**src/rtl/control_unit_risc_if.sv**
```systemverilog
`default_nettype none
// ============================================================================
// Module   : control_unit_risc_if
// Purpose  : Control bundle between the RISC-SPM sequencer and its datapath.
// Revision : 1.0 - initial release
// ============================================================================
interface control_unit_risc_if #(
    parameter int WORD_SIZE = 8,
    parameter int OP_SIZE   = 4
);
    logic [WORD_SIZE-1:0] instruction;
    logic                 zero;
    logic [3:0]           load_reg;
    logic                 load_pc;
    logic                 inc_pc;
    logic                 load_ir;
    logic                 load_add_r;
    logic                 load_reg_y;
    logic                 load_reg_z;
    logic [2:0]           sel_bus_1;
    logic [1:0]           sel_bus_2;
    logic                 write;
    logic [OP_SIZE-1:0]   alu_select;
    logic                 halted;

    // master = sequencer, slave = datapath
    modport master (
        input  instruction, zero,
        output load_reg, load_pc, inc_pc, load_ir, load_add_r, load_reg_y,
               load_reg_z, sel_bus_1, sel_bus_2, write, alu_select, halted
    );

    modport slave (
        output instruction, zero,
        input  load_reg, load_pc, inc_pc, load_ir, load_add_r, load_reg_y,
               load_reg_z, sel_bus_1, sel_bus_2, write, alu_select, halted
    );
endinterface
`default_nettype wire

```
**src/rtl/control_unit_risc.sv**
```systemverilog
`default_nettype none
// ============================================================================
// Module   : control_unit_risc
// Purpose  : Multi-cycle fetch/decode/execute sequencer for the RISC-SPM datapath.
// Revision : 1.0 - initial release
// ============================================================================
module control_unit_risc #(
    parameter int WORD_SIZE  = 8,
    parameter int OP_SIZE    = 4,
    parameter int STATE_SIZE = 4
) (
    input  logic                 clk,
    input  logic                 rst_n,
    control_unit_risc_if.master  bus
);

    typedef enum logic [STATE_SIZE-1:0] {
        S_IDLE = STATE_SIZE'(0),
        S_FET1 = STATE_SIZE'(1),
        S_FET2 = STATE_SIZE'(2),
        S_DEC  = STATE_SIZE'(3),
        S_EX1  = STATE_SIZE'(4),
        S_RD1  = STATE_SIZE'(5),
        S_RD2  = STATE_SIZE'(6),
        S_WR1  = STATE_SIZE'(7),
        S_WR2  = STATE_SIZE'(8),
        S_BR1  = STATE_SIZE'(9),
        S_BR2  = STATE_SIZE'(10),
        S_HALT = STATE_SIZE'(11)
    } state_t;

    localparam logic [OP_SIZE-1:0] c_op_nop = OP_SIZE'(0);
    localparam logic [OP_SIZE-1:0] c_op_add = OP_SIZE'(1);
    localparam logic [OP_SIZE-1:0] c_op_sub = OP_SIZE'(2);
    localparam logic [OP_SIZE-1:0] c_op_and = OP_SIZE'(3);
    localparam logic [OP_SIZE-1:0] c_op_not = OP_SIZE'(4);
    localparam logic [OP_SIZE-1:0] c_op_rd  = OP_SIZE'(5);
    localparam logic [OP_SIZE-1:0] c_op_wr  = OP_SIZE'(6);
    localparam logic [OP_SIZE-1:0] c_op_br  = OP_SIZE'(7);
    localparam logic [OP_SIZE-1:0] c_op_brz = OP_SIZE'(8);

    localparam logic [2:0] c_bus1_pc  = 3'd4;
    localparam logic [1:0] c_bus2_alu = 2'd0;
    localparam logic [1:0] c_bus2_b1  = 2'd1;
    localparam logic [1:0] c_bus2_mem = 2'd2;

    state_t             r_state;
    state_t             w_next_state;
    logic [OP_SIZE-1:0] w_opcode;
    logic [1:0]         w_src;
    logic [1:0]         w_dest;

    assign w_opcode = bus.instruction[WORD_SIZE-1 -: OP_SIZE];
    assign w_src    = bus.instruction[3:2];
    assign w_dest   = bus.instruction[1:0];

    always_ff @(posedge clk or negedge rst_n) begin
        if (!rst_n) begin
            r_state <= S_IDLE;
        end else begin
            r_state <= w_next_state;
        end
    end

    // Outputs decode straight from state so an async reset clears them without a clock.
    always_comb begin
        w_next_state   = r_state;
        bus.load_reg   = '0;
        bus.load_pc    = 1'b0;
        bus.inc_pc     = 1'b0;
        bus.load_ir    = 1'b0;
        bus.load_add_r = 1'b0;
        bus.load_reg_y = 1'b0;
        bus.load_reg_z = 1'b0;
        bus.sel_bus_1  = '0;
        bus.sel_bus_2  = '0;
        bus.write      = 1'b0;
        bus.alu_select = '0;
        bus.halted     = 1'b0;

        case (r_state)
            S_IDLE: w_next_state = S_FET1;
            S_FET1: begin
                bus.sel_bus_1  = c_bus1_pc;
                bus.sel_bus_2  = c_bus2_b1;
                bus.load_add_r = 1'b1;
                w_next_state   = S_FET2;
            end
            S_FET2: begin
                bus.sel_bus_2 = c_bus2_mem;
                bus.load_ir   = 1'b1;
                bus.inc_pc    = 1'b1;
                w_next_state  = S_DEC;
            end
            S_DEC: begin
                case (w_opcode)
                    c_op_nop: w_next_state = S_FET1;
                    c_op_add, c_op_sub, c_op_and: begin
                        bus.sel_bus_1  = {1'b0, w_src};
                        bus.sel_bus_2  = c_bus2_b1;
                        bus.load_reg_y = 1'b1;
                        w_next_state   = S_EX1;
                    end
                    c_op_not: begin
                        bus.sel_bus_1  = {1'b0, w_src};
                        bus.alu_select = c_op_not;
                        bus.sel_bus_2  = c_bus2_alu;
                        bus.load_reg   = 4'b0001 << w_dest;
                        bus.load_reg_z = 1'b1;
                        w_next_state   = S_FET1;
                    end
                    c_op_rd, c_op_wr, c_op_br, c_op_brz: begin
                        if (w_opcode == c_op_brz && !bus.zero) begin
                            // Untaken branch: step the PC over the address byte.
                            bus.inc_pc   = 1'b1;
                            w_next_state = S_FET1;
                        end else begin
                            bus.sel_bus_1  = c_bus1_pc;
                            bus.sel_bus_2  = c_bus2_b1;
                            bus.load_add_r = 1'b1;
                            if (w_opcode == c_op_rd) begin
                                w_next_state = S_RD1;
                            end else if (w_opcode == c_op_wr) begin
                                w_next_state = S_WR1;
                            end else begin
                                w_next_state = S_BR1;
                            end
                        end
                    end
                    default: w_next_state = S_HALT;
                endcase
            end
            S_EX1: begin
                bus.sel_bus_1  = {1'b0, w_dest};
                bus.alu_select = w_opcode;
                bus.sel_bus_2  = c_bus2_alu;
                bus.load_reg   = 4'b0001 << w_dest;
                bus.load_reg_z = 1'b1;
                w_next_state   = S_FET1;
            end
            S_RD1, S_WR1: begin
                bus.sel_bus_2  = c_bus2_mem;
                bus.load_add_r = 1'b1;
                bus.inc_pc     = 1'b1;
                w_next_state   = (r_state == S_RD1) ? S_RD2 : S_WR2;
            end
            S_RD2: begin
                bus.sel_bus_2 = c_bus2_mem;
                bus.load_reg  = 4'b0001 << w_dest;
                w_next_state  = S_FET1;
            end
            S_WR2: begin
                bus.sel_bus_1 = {1'b0, w_src};
                bus.write     = 1'b1;
                w_next_state  = S_FET1;
            end
            S_BR1: begin
                bus.sel_bus_2  = c_bus2_mem;
                bus.load_add_r = 1'b1;
                w_next_state   = S_BR2;
            end
            S_BR2: begin
                bus.sel_bus_2 = c_bus2_mem;
                bus.load_pc   = 1'b1;
                w_next_state  = S_FET1;
            end
            S_HALT: begin
                bus.halted   = 1'b1;
                w_next_state = S_HALT;
            end
            default: w_next_state = S_IDLE;
        endcase
    end

endmodule
`default_nettype wire

```
**src/flat_wrapper.sv**
```systemverilog
// flat-port wrapper written by rule: the top's interface ports become plain ports
module control_unit_risc_flat 
#(
    parameter int WORD_SIZE  = 8,
    parameter int OP_SIZE    = 4,
    parameter int STATE_SIZE = 4
)
  (clk, rst_n, bus_instruction, bus_zero, bus_load_reg, bus_load_pc, bus_inc_pc, bus_load_ir, bus_load_add_r, bus_load_reg_y, bus_load_reg_z, bus_sel_bus_1, bus_sel_bus_2, bus_write, bus_alu_select, bus_halted);
  control_unit_risc_if #(.WORD_SIZE(WORD_SIZE), .OP_SIZE(OP_SIZE)) bus_i ();
  input  logic clk;
  input  logic rst_n;
  input wire logic [$bits(bus_i.instruction)-1:0] bus_instruction;
  input wire logic [$bits(bus_i.zero)-1:0] bus_zero;
  output wire logic [$bits(bus_i.load_reg)-1:0] bus_load_reg;
  output wire logic [$bits(bus_i.load_pc)-1:0] bus_load_pc;
  output wire logic [$bits(bus_i.inc_pc)-1:0] bus_inc_pc;
  output wire logic [$bits(bus_i.load_ir)-1:0] bus_load_ir;
  output wire logic [$bits(bus_i.load_add_r)-1:0] bus_load_add_r;
  output wire logic [$bits(bus_i.load_reg_y)-1:0] bus_load_reg_y;
  output wire logic [$bits(bus_i.load_reg_z)-1:0] bus_load_reg_z;
  output wire logic [$bits(bus_i.sel_bus_1)-1:0] bus_sel_bus_1;
  output wire logic [$bits(bus_i.sel_bus_2)-1:0] bus_sel_bus_2;
  output wire logic [$bits(bus_i.write)-1:0] bus_write;
  output wire logic [$bits(bus_i.alu_select)-1:0] bus_alu_select;
  output wire logic [$bits(bus_i.halted)-1:0] bus_halted;
  assign bus_i.instruction = bus_instruction;
  assign bus_i.zero = bus_zero;
  assign bus_load_reg = bus_i.load_reg;
  assign bus_load_pc = bus_i.load_pc;
  assign bus_inc_pc = bus_i.inc_pc;
  assign bus_load_ir = bus_i.load_ir;
  assign bus_load_add_r = bus_i.load_add_r;
  assign bus_load_reg_y = bus_i.load_reg_y;
  assign bus_load_reg_z = bus_i.load_reg_z;
  assign bus_sel_bus_1 = bus_i.sel_bus_1;
  assign bus_sel_bus_2 = bus_i.sel_bus_2;
  assign bus_write = bus_i.write;
  assign bus_alu_select = bus_i.alu_select;
  assign bus_halted = bus_i.halted;
  control_unit_risc #(.WORD_SIZE(WORD_SIZE), .OP_SIZE(OP_SIZE), .STATE_SIZE(STATE_SIZE)) u_core (.clk(clk), .rst_n(rst_n), .bus(bus_i));
endmodule
```
**config.mk**
```make
export PLATFORM = asap7
export DESIGN_NAME = control_unit_risc_flat
export DESIGN_NICKNAME = d
export VERILOG_FILES = /design/src/rtl/control_unit_risc_if.sv /design/src/rtl/control_unit_risc.sv /design/src/flat_wrapper.sv
export SDC_FILE = /design/constraint.sdc
export NUM_CORES = 1
export LEC_CHECK = 0
export ABC_AREA = 1
export ABC_CLOCK_PERIOD_IN_PS = 670
export BUFFER_PORTS_ARGS = -buffer_cell BUFx2_ASAP7_75t_R
export CAP_MARGIN = 15
export CELL_PAD_IN_SITES_DETAIL_PLACEMENT = 1
export CELL_PAD_IN_SITES_GLOBAL_PLACEMENT = 1
export CORE_ASPECT_RATIO = 1.5
export CORE_MARGIN = 1
export CORE_UTILIZATION = 39
export CORNER = TC
export DETAILED_ROUTE_END_ITERATION = 8
export GPL_ROUTABILITY_DRIVEN = 1
export GPL_TIMING_DRIVEN = 1
export PLACE_DENSITY_LB_ADDON = 0.1
export SLEW_MARGIN = 5
export SYNTH_ARGS = -nofsm -noshare
export SYNTH_HDL_FRONTEND = slang
export SYNTH_SLANG_ARGS = --single-unit
```
**constraint.sdc**
```tcl
# times in ps, capacitances in fF
create_clock -name clk -period 670 [get_ports clk]
set_input_delay 67 -clock clk [delete_from_list [all_inputs] [get_ports clk]]
set_output_delay 67 -clock clk [all_outputs]
set_load 0.5 [all_outputs]
```
==> results.py, run 1 <==
metrics = {
    "cts": {
        "clock_latency_ps": 34,
        "cts_setup_buffers": 0,
        "hold_buffers": 0,
        "cts_sinks": 4,
        "clock-root-buffer": "BUFx2",
        "clkSlewWorstSetupHoldPaths_ps": 10,
        "cts_resized": 0,
        "cts.path.max_buffers": 2,
        "htree_num_levels": 1,
        "tritoncts": "done",
        "cts_buffers": 3,
    },
    "setup_path": {
        "worst_r2r_path_depth": 5,
        "ff2ff_setup_slack_ps": 422,
        "worstReg2RegStart": "u_core.r_state[3]",
        "worstPathRequired_ps": 603,
        "cp-start-kind": "flip-flop",
        "crit_fanout": 7,
        "endpoint_kind": "primary output",
        "r2r-end": "u_core.r_state[1]",
        "path_class": "flip-flop to primary output",
        "arrival_ps": 285,
    },
    "cells_and_area": {
        "largestRegisters": "u_core.r_state: 4 flops",
        "largest_reg_flops": 4,
        "drive_above_1_share_pct": 37.5,
        "antenna_cells": 0,
        "area.growth.synth_to_final_pct": 34.2,
        "final_area_um2": 14.4,
        "top_register": "u_core.r_state",
        "n_fill_cell": 233,
        "fin_nets": 149,
    },
    "detailed_routing": {
        "first_pass_iters": 2,
        "ant_nets": 0,
        "vias": 909,
        "wl_um": 261,
        "avgRoutedWirePerCell_um": 1.43,
        "via_per_inst": 4.99,
        "drt-initial-drc-count": 7,
        "drc": 0,
    },
    "synthesis": {
        "synth_top_area_share_pct": 14.7,
        "synth_top_flop_cell": "DFFASRHQNx1",
        "synth_area_leaders": "NAND2x1 15%, DFFASRHQNx1 14%, NOR2x1 12%",
        "synth-seq-cells": 4,
        "synth_cells": 101,
        "synth_area_per_cell_um2": 0.106,
        "postSynth.asyncResetShare_pct": 100,
        "yosys_warnings": 1,
        "yosysSeqAreaShare_pct": 14.2,
        "synth.most_common_cell": "NAND2x1",
        "yosysUniqueCellTypes": 18,
        "synth_area_um2": 10.7,
        "yosys.area.top_type": "NAND2x1",
        "synthTopCellsByCount": "18 x NAND2x1, 16 x INVx1, 15 x NOR2x1",
    },
    "place": {
        "io_buffers": 31,
        "place_ws_ps": 356,
        "gp_congestion": 0.521,
        "hpwlAfterDp_um": 242,
        "place_area_um2": 14.1,
    },
    "sta": {
        "slew_headroom_pct": 72.6,
        "tightest_slew_ps": 87.8,
        "setup_tns_ps": 0,
        "report.final.slew_viol_count": 0,
        "clock.fmax_mhz": 2840,
        "fin_crit_ps": 352,
        "setup_viol": 0,
        "clock_skew_ps": 1.21,
        "rsz0062_at_grt": "no",
        "worst_slack_ps": 318,
        "post-route-period-util_pct": 52.5,
        "hold_viol": 0,
    },
    "floorplan": {
        "boundaryPins": 32,
        "coreArea_um2": 26.2,
        "die_area_um2": 52.8,
        "die_y_um": 8.42,
        "row_count": 23,
        "die_x_um": 6.28,
        "initial_core_util_pct": 40.9,
    },
    "hold_path": {
        "hp-class": "input pin to async pin",
    },
    "grt": {
        "grt_pass1_wl_um": 434,
        "grt_max_degree": 8,
        "grt_pass1_vias": 1019,
        "grt-ovfl-total": 0,
        "gr-usage-all-layers_pct": 6.54,
    },
    "pwr": {
        "p_leak_nw": 11.5,
        "powerDensity_nw_per_um2": 6800,
        "irDropWorstVdd_mv": 2.34,
    },
    "status": {
        "status": "finished clean",
    },
    "flow_run": {
        "maxCapViolations": 0,
    },
}
layout by cell type, fill, tap and decap left out:
cell type,netlist,final
BUFx2,0,34
NAND2x1,18,18
INVx1,16,16
NOR2x1,15,15
AOI21x1,7,7
AO21x1,6,6
NOR2x2,5,5
OAI21x1,5,5
AND3x1,5,5
AND2x2,4,4
NOR3x1,4,4
DFFASRHQNx1,4,4
TIEHIx1,1,4
NAND2x2,3,3
AND2x4,2,2
INVx2,2,2
NAND3x1,1,1
OR2x6,1,1
layout make-up:
class / count / area, um^2 / share of cell area (%)
tap: 46 / 1.34 / 9.34
tie: 4 / 0.175 / 1.22
clock buffer: 3 / 0.219 / 1.52
inverter: 18 / 0.816 / 5.69
multi-input combinational: 76 / 8.03 / 55.9
sequential: 4 / 1.52 / 10.6
timing repair buffer: 31 / 2.26 / 15.7
per-layer routing:
| metal | track usage [%] | vias to the layer above | wire length [um] |
|---|---|---|---|
| M6 | 0 | 0 | 0 |
| M2 | 10.0 | 469 | 80 |
| M4 | 1.39 | 19 | 12 |
| M1 | - | 376 | - |
| M7 | 0 | - | 0 |
| M3 | 16.9 | 43 | 152 |
| M5 | 2.93 | 2 | 16 |
where the power goes:
part           switching (mW)  internal (mW)
Clock                 0.00281        0.00450
Sequential            0.00757         0.0112
Combinational          0.0408         0.0308
Total                  0.0512         0.0465
worst max path at each step:
stage                            from                 to  slack [ps]  cells past startpoint
floorplan           u_core.r_state[2]  bus_alu_select[2]         394                      6
global placement    u_core.r_state[3]  bus_alu_select[2]         360                      6
detailed placement  u_core.r_state[3]  bus_alu_select[2]         356                      6
CTS                 u_core.r_state[3]  bus_alu_select[2]         319                      6
global route        u_core.r_state[3]    bus_load_reg[1]         310                      6
finish              u_core.r_state[3]  bus_alu_select[2]         318                      6
logic make-up (layout without fill, tap and decap cells):
| group | after synthesis | in the layout | share of synthesized area, % |
|---|---|---|---|
| buffers and inverters | 20 | 52 | 10.4 |
| other | 1 | 4 | 0.409 |
| AND/OR/NAND/NOR | 58 | 58 | 57.1 |
| AO/OA/AOI/OAI | 18 | 18 | 18.0 |
| flip-flops | 4 | 4 | 14.2 |
metrics by stage:
step / utilization (%) / hold WS [ps] / std cells / total power, mW
2_1_floorplan: - / 45.8 / 104 / 0.0760
3_3_place_gp: 54.1 / 62.0 / 179 / 0.0905
3_5_place_dp: 54.1 / 62.1 / 179 / 0.0912
4_1_cts: 54.9 / 24.4 / 182 / 0.0988
5_1_grt: 54.9 / 23.5 / 182 / 0.102
6_report: 54.9 / 24.5 / 182 / 0.0977
worst max-delay path, cell delays in order (launching register included):
cell and delay (ps):
DFFASRHQNx1 91, AND2x4 39, NAND2x2 23, NOR2x2 28
OR2x6 31, AND2x4 18, BUFx2 17
No activity file was read; power rests on OpenSTA's default activity.
==> inputs of run 2 (changes only) <==
--- a/config.mk
+++ b/config.mk
@@ -5,15 +5,15 @@
 export SDC_FILE = /design/constraint.sdc
 export NUM_CORES = 1
 export LEC_CHECK = 0
-export ABC_AREA = 1
-export ABC_CLOCK_PERIOD_IN_PS = 670
+export ABC_AREA = 0
+export ABC_CLOCK_PERIOD_IN_PS = 326
 export BUFFER_PORTS_ARGS = -buffer_cell BUFx2_ASAP7_75t_R
 export CAP_MARGIN = 15
 export CELL_PAD_IN_SITES_DETAIL_PLACEMENT = 1
 export CELL_PAD_IN_SITES_GLOBAL_PLACEMENT = 1
 export CORE_ASPECT_RATIO = 1.5
 export CORE_MARGIN = 1
-export CORE_UTILIZATION = 39
+export CORE_UTILIZATION = 34
 export CORNER = TC
 export DETAILED_ROUTE_END_ITERATION = 8
 export GPL_ROUTABILITY_DRIVEN = 1
==> constraint.sdc (replaced) <==
# times in ps, capacitances in fF
create_clock -name clk -period 326 [get_ports clk]
set_input_delay 32.6 -clock clk [delete_from_list [all_inputs] [get_ports clk]]
set_output_delay 32.6 -clock clk [all_outputs]
set_load 0.5 [all_outputs]
==> results.py, run 2 <==
metrics = {
    "pwr": {
        "irDropWorstVdd_mv": 4.78,
        "pwr-share-comb_pct": 75.2,
        "powerDensity_nw_per_um2": 14600,
        "cell_internal_pwr_mw": 0.109,
        "p_leak_nw": 10.8,
        "clkPwrFrac_pct": 8.0,
        "power.total_mw": 0.185,
        "p_switching_mw": 0.0764,
        "switching_share_pct": 41.3,
        "p_seq_share_pct": 16.7,
    },
    "cts": {
        "clkSlewWorstSetupHoldPaths_ps": 10,
        "clock-root-buffer": "BUFx2",
        "tritoncts": "done",
        "cts_resized": 0,
        "cts.path.max_buffers": 2,
        "cts_setup_buffers": 0,
        "cts_buffers": 3,
        "cts_sinks": 4,
        "htree_num_levels": 1,
        "clock_latency_ps": 34,
        "hold_buffers": 1,
    },
    "synthesis": {
        "synth_area_um2": 8.72,
        "postSynth.asyncResetShare_pct": 100,
        "synth_cells": 82,
        "synth.most_common_cell": "AO21x1",
        "synth_area_per_cell_um2": 0.106,
        "yosys.area.top_type": "DFFASRHQNx1",
        "synth_top_flop_cell": "DFFASRHQNx1",
        "synthTopCellsByCount": "13 x AO21x1, 11 x INVx1, 9 x AND2x2, 9 x AND3x1, 5 x OA211x2",
        "yosys_warnings": 1,
        "synth_top_area_share_pct": 17.4,
        "yosysUniqueCellTypes": 26,
        "synth-seq-cells": 4,
        "synth_area_leaders": "DFFASRHQNx1 17%, AO21x1 13%, AND2x2 9.0%",
        "yosysSeqAreaShare_pct": 17.4,
    },
    "cells_and_area": {
        "n_fill_cell": 215,
        "antenna_cells": 0,
        "drive_above_1_share_pct": 55.0,
        "largest_reg_flops": 4,
        "final_common_cell": "BUFx2",
        "final_cell_mix": "35 x BUFx2, 13 x AO21x1, 11 x INVx1",
        "top_register": "u_core.r_state",
        "fin_nets": 133,
        "seqCellArea_um2": 1.52,
        "largestRegisters": "u_core.r_state: 4 flops",
        "utilization_pct": 52.2,
        "area.growth.synth_to_final_pct": 45.8,
        "multi_input_area_um2": 6.36,
        "final_area_um2": 12.7,
    },
    "status": {
        "status": "finished clean",
    },
    "sta": {
        "clock.fmax_mhz": 3460,
        "setup_tns_ps": 0,
        "setup_viol": 0,
        "clock_skew_ps": 1.54,
        "hold_viol": 0,
        "slew_headroom_pct": 81.5,
        "rsz0062_at_grt": "no",
        "report.final.slew_viol_count": 0,
        "fin_hold_ws_ps": 5.31,
        "post-route-period-util_pct": 88.6,
        "fin_crit_ps": 289,
        "tightest_slew_ps": 59.2,
    },
    "detailed_routing": {
        "wl_um": 237,
        "vias": 890,
        "avgRoutedWirePerCell_um": 1.45,
        "ant_nets": 0,
        "first_pass_iters": 2,
        "drc": 0,
        "via_per_inst": 5.43,
        "drt-initial-drc-count": 38,
    },
    "flow_run": {
        "maxCapViolations": 0,
    },
    "floorplan": {
        "coreArea_um2": 24.4,
        "initial_core_util_pct": 35.8,
        "boundaryPins": 32,
        "die_y_um": 8.20,
        "row_count": 22,
        "die_area_um2": 50.3,
        "die_x_um": 6.13,
    },
    "setup_path": {
        "crit_fanout": 11,
        "arrival_ps": 256,
        "worstPathRequired_ps": 293,
        "cp_slowest_cell": "DFFASRHQNx1",
        "endpoint_kind": "primary output",
        "cp-start-kind": "flip-flop",
        "ff2ff_setup_slack_ps": 115,
        "path_class": "flip-flop to primary output",
        "critPathMaxStageDelay_ps": 77,
        "cp_cell_sequence": "BUFx3, AND4x2, AO21x2, AND2x2, BUFx2",
    },
    "grt": {
        "gr-usage-all-layers_pct": 5.95,
        "grt_pass1_wl_um": 382,
        "grt-ovfl-total": 0,
        "grt_pass1_vias": 923,
        "grt_max_degree": 12,
    },
    "place": {
        "gp_congestion": 0.540,
        "place_area_um2": 12.4,
        "hpwlAfterDp_um": 202,
        "io_buffers": 31,
    },
    "hold_path": {
        "hp-class": "input pin to async pin",
    },
}
==> run 2: cell types whose count changed in the layout (fill, tap and decap cells not counted), sizes merged, moves of 4 or more <==
cell | before | now
AO221 | 0 | 4
AOI21 | 7 | 1
AO21 | 6 | 14
NAND2 | 21 | 1
AND3 | 5 | 12
OAI21 | 5 | 0
AND4 | 0 | 4
INV | 18 | 11
OA211 | 0 | 5
NOR2 | 20 | 3
NOR3 | 4 | 0
BUF | 34 | 39
==> run 2: cells by family (layout without fill, tap and decap cells) <==
kind of cell,after synthesis,count (layout),synth area share (%)
buffers and inverters,15,50,9.20
other,1,4,0.502
flip-flops,4,4,17.4
XOR/XNOR,1,1,1.84
AND/OR/NAND/NOR,32,32,34.9
AO/OA/AOI/OAI,29,29,36.1
==> run 2: cell type report <==
class | count | share of cell area, %
Multi-Input combinational cell | 62 | 50.0
Inverter | 11 | 3.78
Timing Repair Buffer | 36 | 21.1
Clock buffer | 3 | 1.72
Tap cell | 44 | 10.1
Tie cell | 4 | 1.38
Sequential cell | 4 | 11.9
==> run 2: per-stage QoR <==
stage	cells	setup WS, ps
3_3_place_gp	160	77.5
2_1_floorplan	85	108
4_1_cts	164	36.3
6_report	164	37.1
3_5_place_dp	160	74.7
5_1_grt	164	28.6
==> run 2: worst max-delay path, delay by kind of cell (launching register included) <==
| kind | cells | cell delay [ps] |
|---|---|---|
| DFF | 1 | 77 |
| and+or+nand+nor | 2 | 66 |
| buffers and inverters | 2 | 54 |
| AOI/OAI and AO/OA | 1 | 22 |
==> run 2: worst paths after layout <==
| path | startpoint | endpoint | cells after the start |
|---|---|---|---|
| min reg2reg | u_core.r_state[2] | u_core.r_state[0] | 2 |
| min in group clk | bus_instruction[6] | u_core.r_state[1] | 3 |
| min | rst_n | u_core.r_state[3] | 2 |
| max reg2reg | u_core.r_state[1] | u_core.r_state[1] | 5 |
| max in group asynchronous | rst_n | u_core.r_state[1] | 2 |
| max | u_core.r_state[3] | bus_alu_select[2] | 5 |
==> run 2: routing by layer <==
layer	up-vias	global-route usage, %	wire, um
M7	-	0	0
M6	0	0	0
M5	0	2.78	12
M4	17	3.51	21
M3	42	13.5	133
M2	460	9.02	69
M1	371	-	-
==> run 2: power by group through the flow <==
stage | combinational, mW | clock [mW] | sequential [mW]
final | 0.139 | 0.0149 | 0.0309
after global routing | 0.146 | 0.0159 | 0.0316
after CTS | 0.141 | 0.0150 | 0.0313
after detailed placement | 0.140 | 0 | 0.0315
after global placement | 0.139 | 0 | 0.0312
after floorplan | 0.103 | 0 | 0.0302
==> inputs of run 3 (changes only) <==
--- a/config.mk
+++ b/config.mk
@@ -12,13 +12,13 @@
 export CELL_PAD_IN_SITES_DETAIL_PLACEMENT = 1
 export CELL_PAD_IN_SITES_GLOBAL_PLACEMENT = 1
 export CORE_ASPECT_RATIO = 1.5
-export CORE_MARGIN = 1
 export CORE_UTILIZATION = 34
 export CORNER = TC
 export DETAILED_ROUTE_END_ITERATION = 8
 export GPL_ROUTABILITY_DRIVEN = 1
 export GPL_TIMING_DRIVEN = 1
 export PLACE_DENSITY_LB_ADDON = 0.1
+export RECOVER_POWER = 25
 export SLEW_MARGIN = 5
 export SYNTH_ARGS = -nofsm -noshare
 export SYNTH_HDL_FRONTEND = slang
==> results.py, run 3 (synthesis results as in run 2) <==
metrics = {
    "status": {
        "status": "finished clean",
    },
    "sta": {
        "slew_headroom_pct": 81.5,
        "clock_skew_ps": 1.54,
        "post-route-period-util_pct": 88.6,
        "rsz0062_at_grt": "no",
        "hold_viol": 0,
        "setup_viol": 0,
        "setup_tns_ps": 0,
        "fin_crit_ps": 289,
        "report.final.slew_viol_count": 0,
        "clock.fmax_mhz": 3460,
        "tightest_slew_ps": 59.2,
    },
    "detailed_routing": {
        "avgRoutedWirePerCell_um": 1.45,
        "first_pass_iters": 2,
        "highest_layer": "M5",
        "via_per_inst": 5.43,
        "wl_um": 237,
        "vias": 890,
        "wl_m3_um": 133,
        "drc": 0,
        "m4_length_um": 21,
        "drt-initial-drc-count": 38,
        "wl_m2_um": 69,
        "ant_nets": 0,
    },
    "cells_and_area": {
        "instances_no_fill": 164,
        "largestRegisters": "u_core.r_state: 4 flops",
        "fin_nets": 133,
        "area.growth.synth_to_final_pct": 45.5,
        "drive_above_1_share_pct": 55.0,
        "antenna_cells": 0,
        "largest_reg_flops": 4,
        "n_fill_cell": 215,
        "final_cell_mix": "37 x BUFx2, 13 x AO21x1, 11 x INVx1",
        "top_register": "u_core.r_state",
        "final_common_cell": "BUFx2",
    },
    "floorplan": {
        "boundaryPins": 32,
        "initial_core_util_pct": 35.8,
        "die_y_um": 8.20,
        "die_x_um": 6.13,
        "die_area_um2": 50.3,
        "coreArea_um2": 24.4,
        "row_count": 22,
    },
    "place": {
        "io_buffers": 31,
        "hpwlAfterDp_um": 202,
        "place_inst": 160,
        "gp_congestion": 0.540,
    },
    "cts": {
        "clkSlewWorstSetupHoldPaths_ps": 10,
        "clock_latency_ps": 34,
        "cts_resized": 0,
        "cts_buffers": 3,
        "hold_buffers": 1,
        "tritoncts": "done",
        "cts_setup_buffers": 0,
        "clock-root-buffer": "BUFx2",
        "cts_sinks": 4,
        "htree_num_levels": 1,
        "cts.path.max_buffers": 2,
    },
    "setup_path": {
        "worstSetupEndpoint": "bus_alu_select[2]",
        "cp-start-kind": "flip-flop",
        "worstReg2RegStart": "u_core.r_state[1]",
        "worstPathRequired_ps": 293,
        "r2r-end": "u_core.r_state[1]",
        "crit_fanout": 11,
        "ff2ff_setup_slack_ps": 107,
        "arrival_ps": 256,
        "worst_r2r_path_depth": 5,
        "endpoint_kind": "primary output",
        "crit_start": "u_core.r_state[3]",
        "path_class": "flip-flop to primary output",
    },
    "grt": {
        "grt_pass1_vias": 923,
        "grt_pass1_wl_um": 382,
        "gr-usage-all-layers_pct": 5.95,
        "grt-ovfl-total": 0,
        "grt_max_degree": 12,
    },
    "pwr": {
        "clkPwrFrac_pct": 8.1,
        "switching_share_pct": 41.6,
        "p_leak_nw": 10.7,
        "p_switching_mw": 0.0763,
        "power.total_mw": 0.184,
        "pwr-share-comb_pct": 75.1,
        "cell_internal_pwr_mw": 0.107,
        "irDropWorstVdd_mv": 4.76,
        "powerDensity_nw_per_um2": 14500,
        "p_seq_share_pct": 16.8,
    },
    "flow_run": {
        "maxCapViolations": 0,
    },
    "hold_path": {
        "hp-class": "input pin to async pin",
    },
}
## run 3: cell types whose count changed in the layout (fill, tap and decap cells not counted)
cell / before / now
BUFx3: 4 / 2
BUFx2: 35 / 37
## run 3: critical path: stages, from the launching register on
cell and delay [ps]:
DFFASRHQNx1 77, BUFx3 37, AND4x2 47, AO21x2 22
AND2x2 20, BUFx2 17
## run 3: per-stage QoR
stage	setup WS, ps	instance area [um^2]	util, %	hold WS (ps)
after floorplan	108	8.85	-	11.4
after global placement	77.5	12.4	51.0	27.6
after detailed placement	74.7	12.4	51.0	27.7
after CTS	36.3	12.7	52.2	5.24
after global routing	28.6	12.7	52.0	3.95
final	37.1	12.7	52.0	5.31
## run 3: worst min-delay path by stage
stage                     cells after the start  slack, ps   from                end
final                                         2          5  rst_n  u_core.r_state[3]
after global routing                          2          4  rst_n  u_core.r_state[0]
after CTS                                     2          5  rst_n  u_core.r_state[0]
after detailed placement                      1         28  rst_n  u_core.r_state[0]
after global placement                        1         28  rst_n  u_core.r_state[1]
after floorplan                               0         11  rst_n  u_core.r_state[0]
## run 3: layout make-up
class	count	area, um^2	share of cell area, %
well taps	44	1.28	10.1
tie cells	4	0.175	1.38
clock buffers	3	0.219	1.72
repair buffers	36	2.65	20.9
multi-input cells	62	6.36	50.1
flip-flops and latches	4	1.52	12.0
inverters	11	0.481	3.79
## run 3: per-layer routing
metal  vias up  track usage [%]
M3          42             13.5
M2         460             9.02
M4          17             3.51
M1         371                -
M5           0             2.78
M7           -                0
M6           0                0
## run 3: power by group through the flow
stage	registers (mW)	logic [mW]	clock network, mW
after global placement	0.0312	0.139	0
after floorplan	0.0302	0.103	0
after CTS	0.0313	0.141	0.0150
after global routing	0.0315	0.145	0.0159
after detailed placement	0.0315	0.140	0
final	0.0308	0.138	0.0149
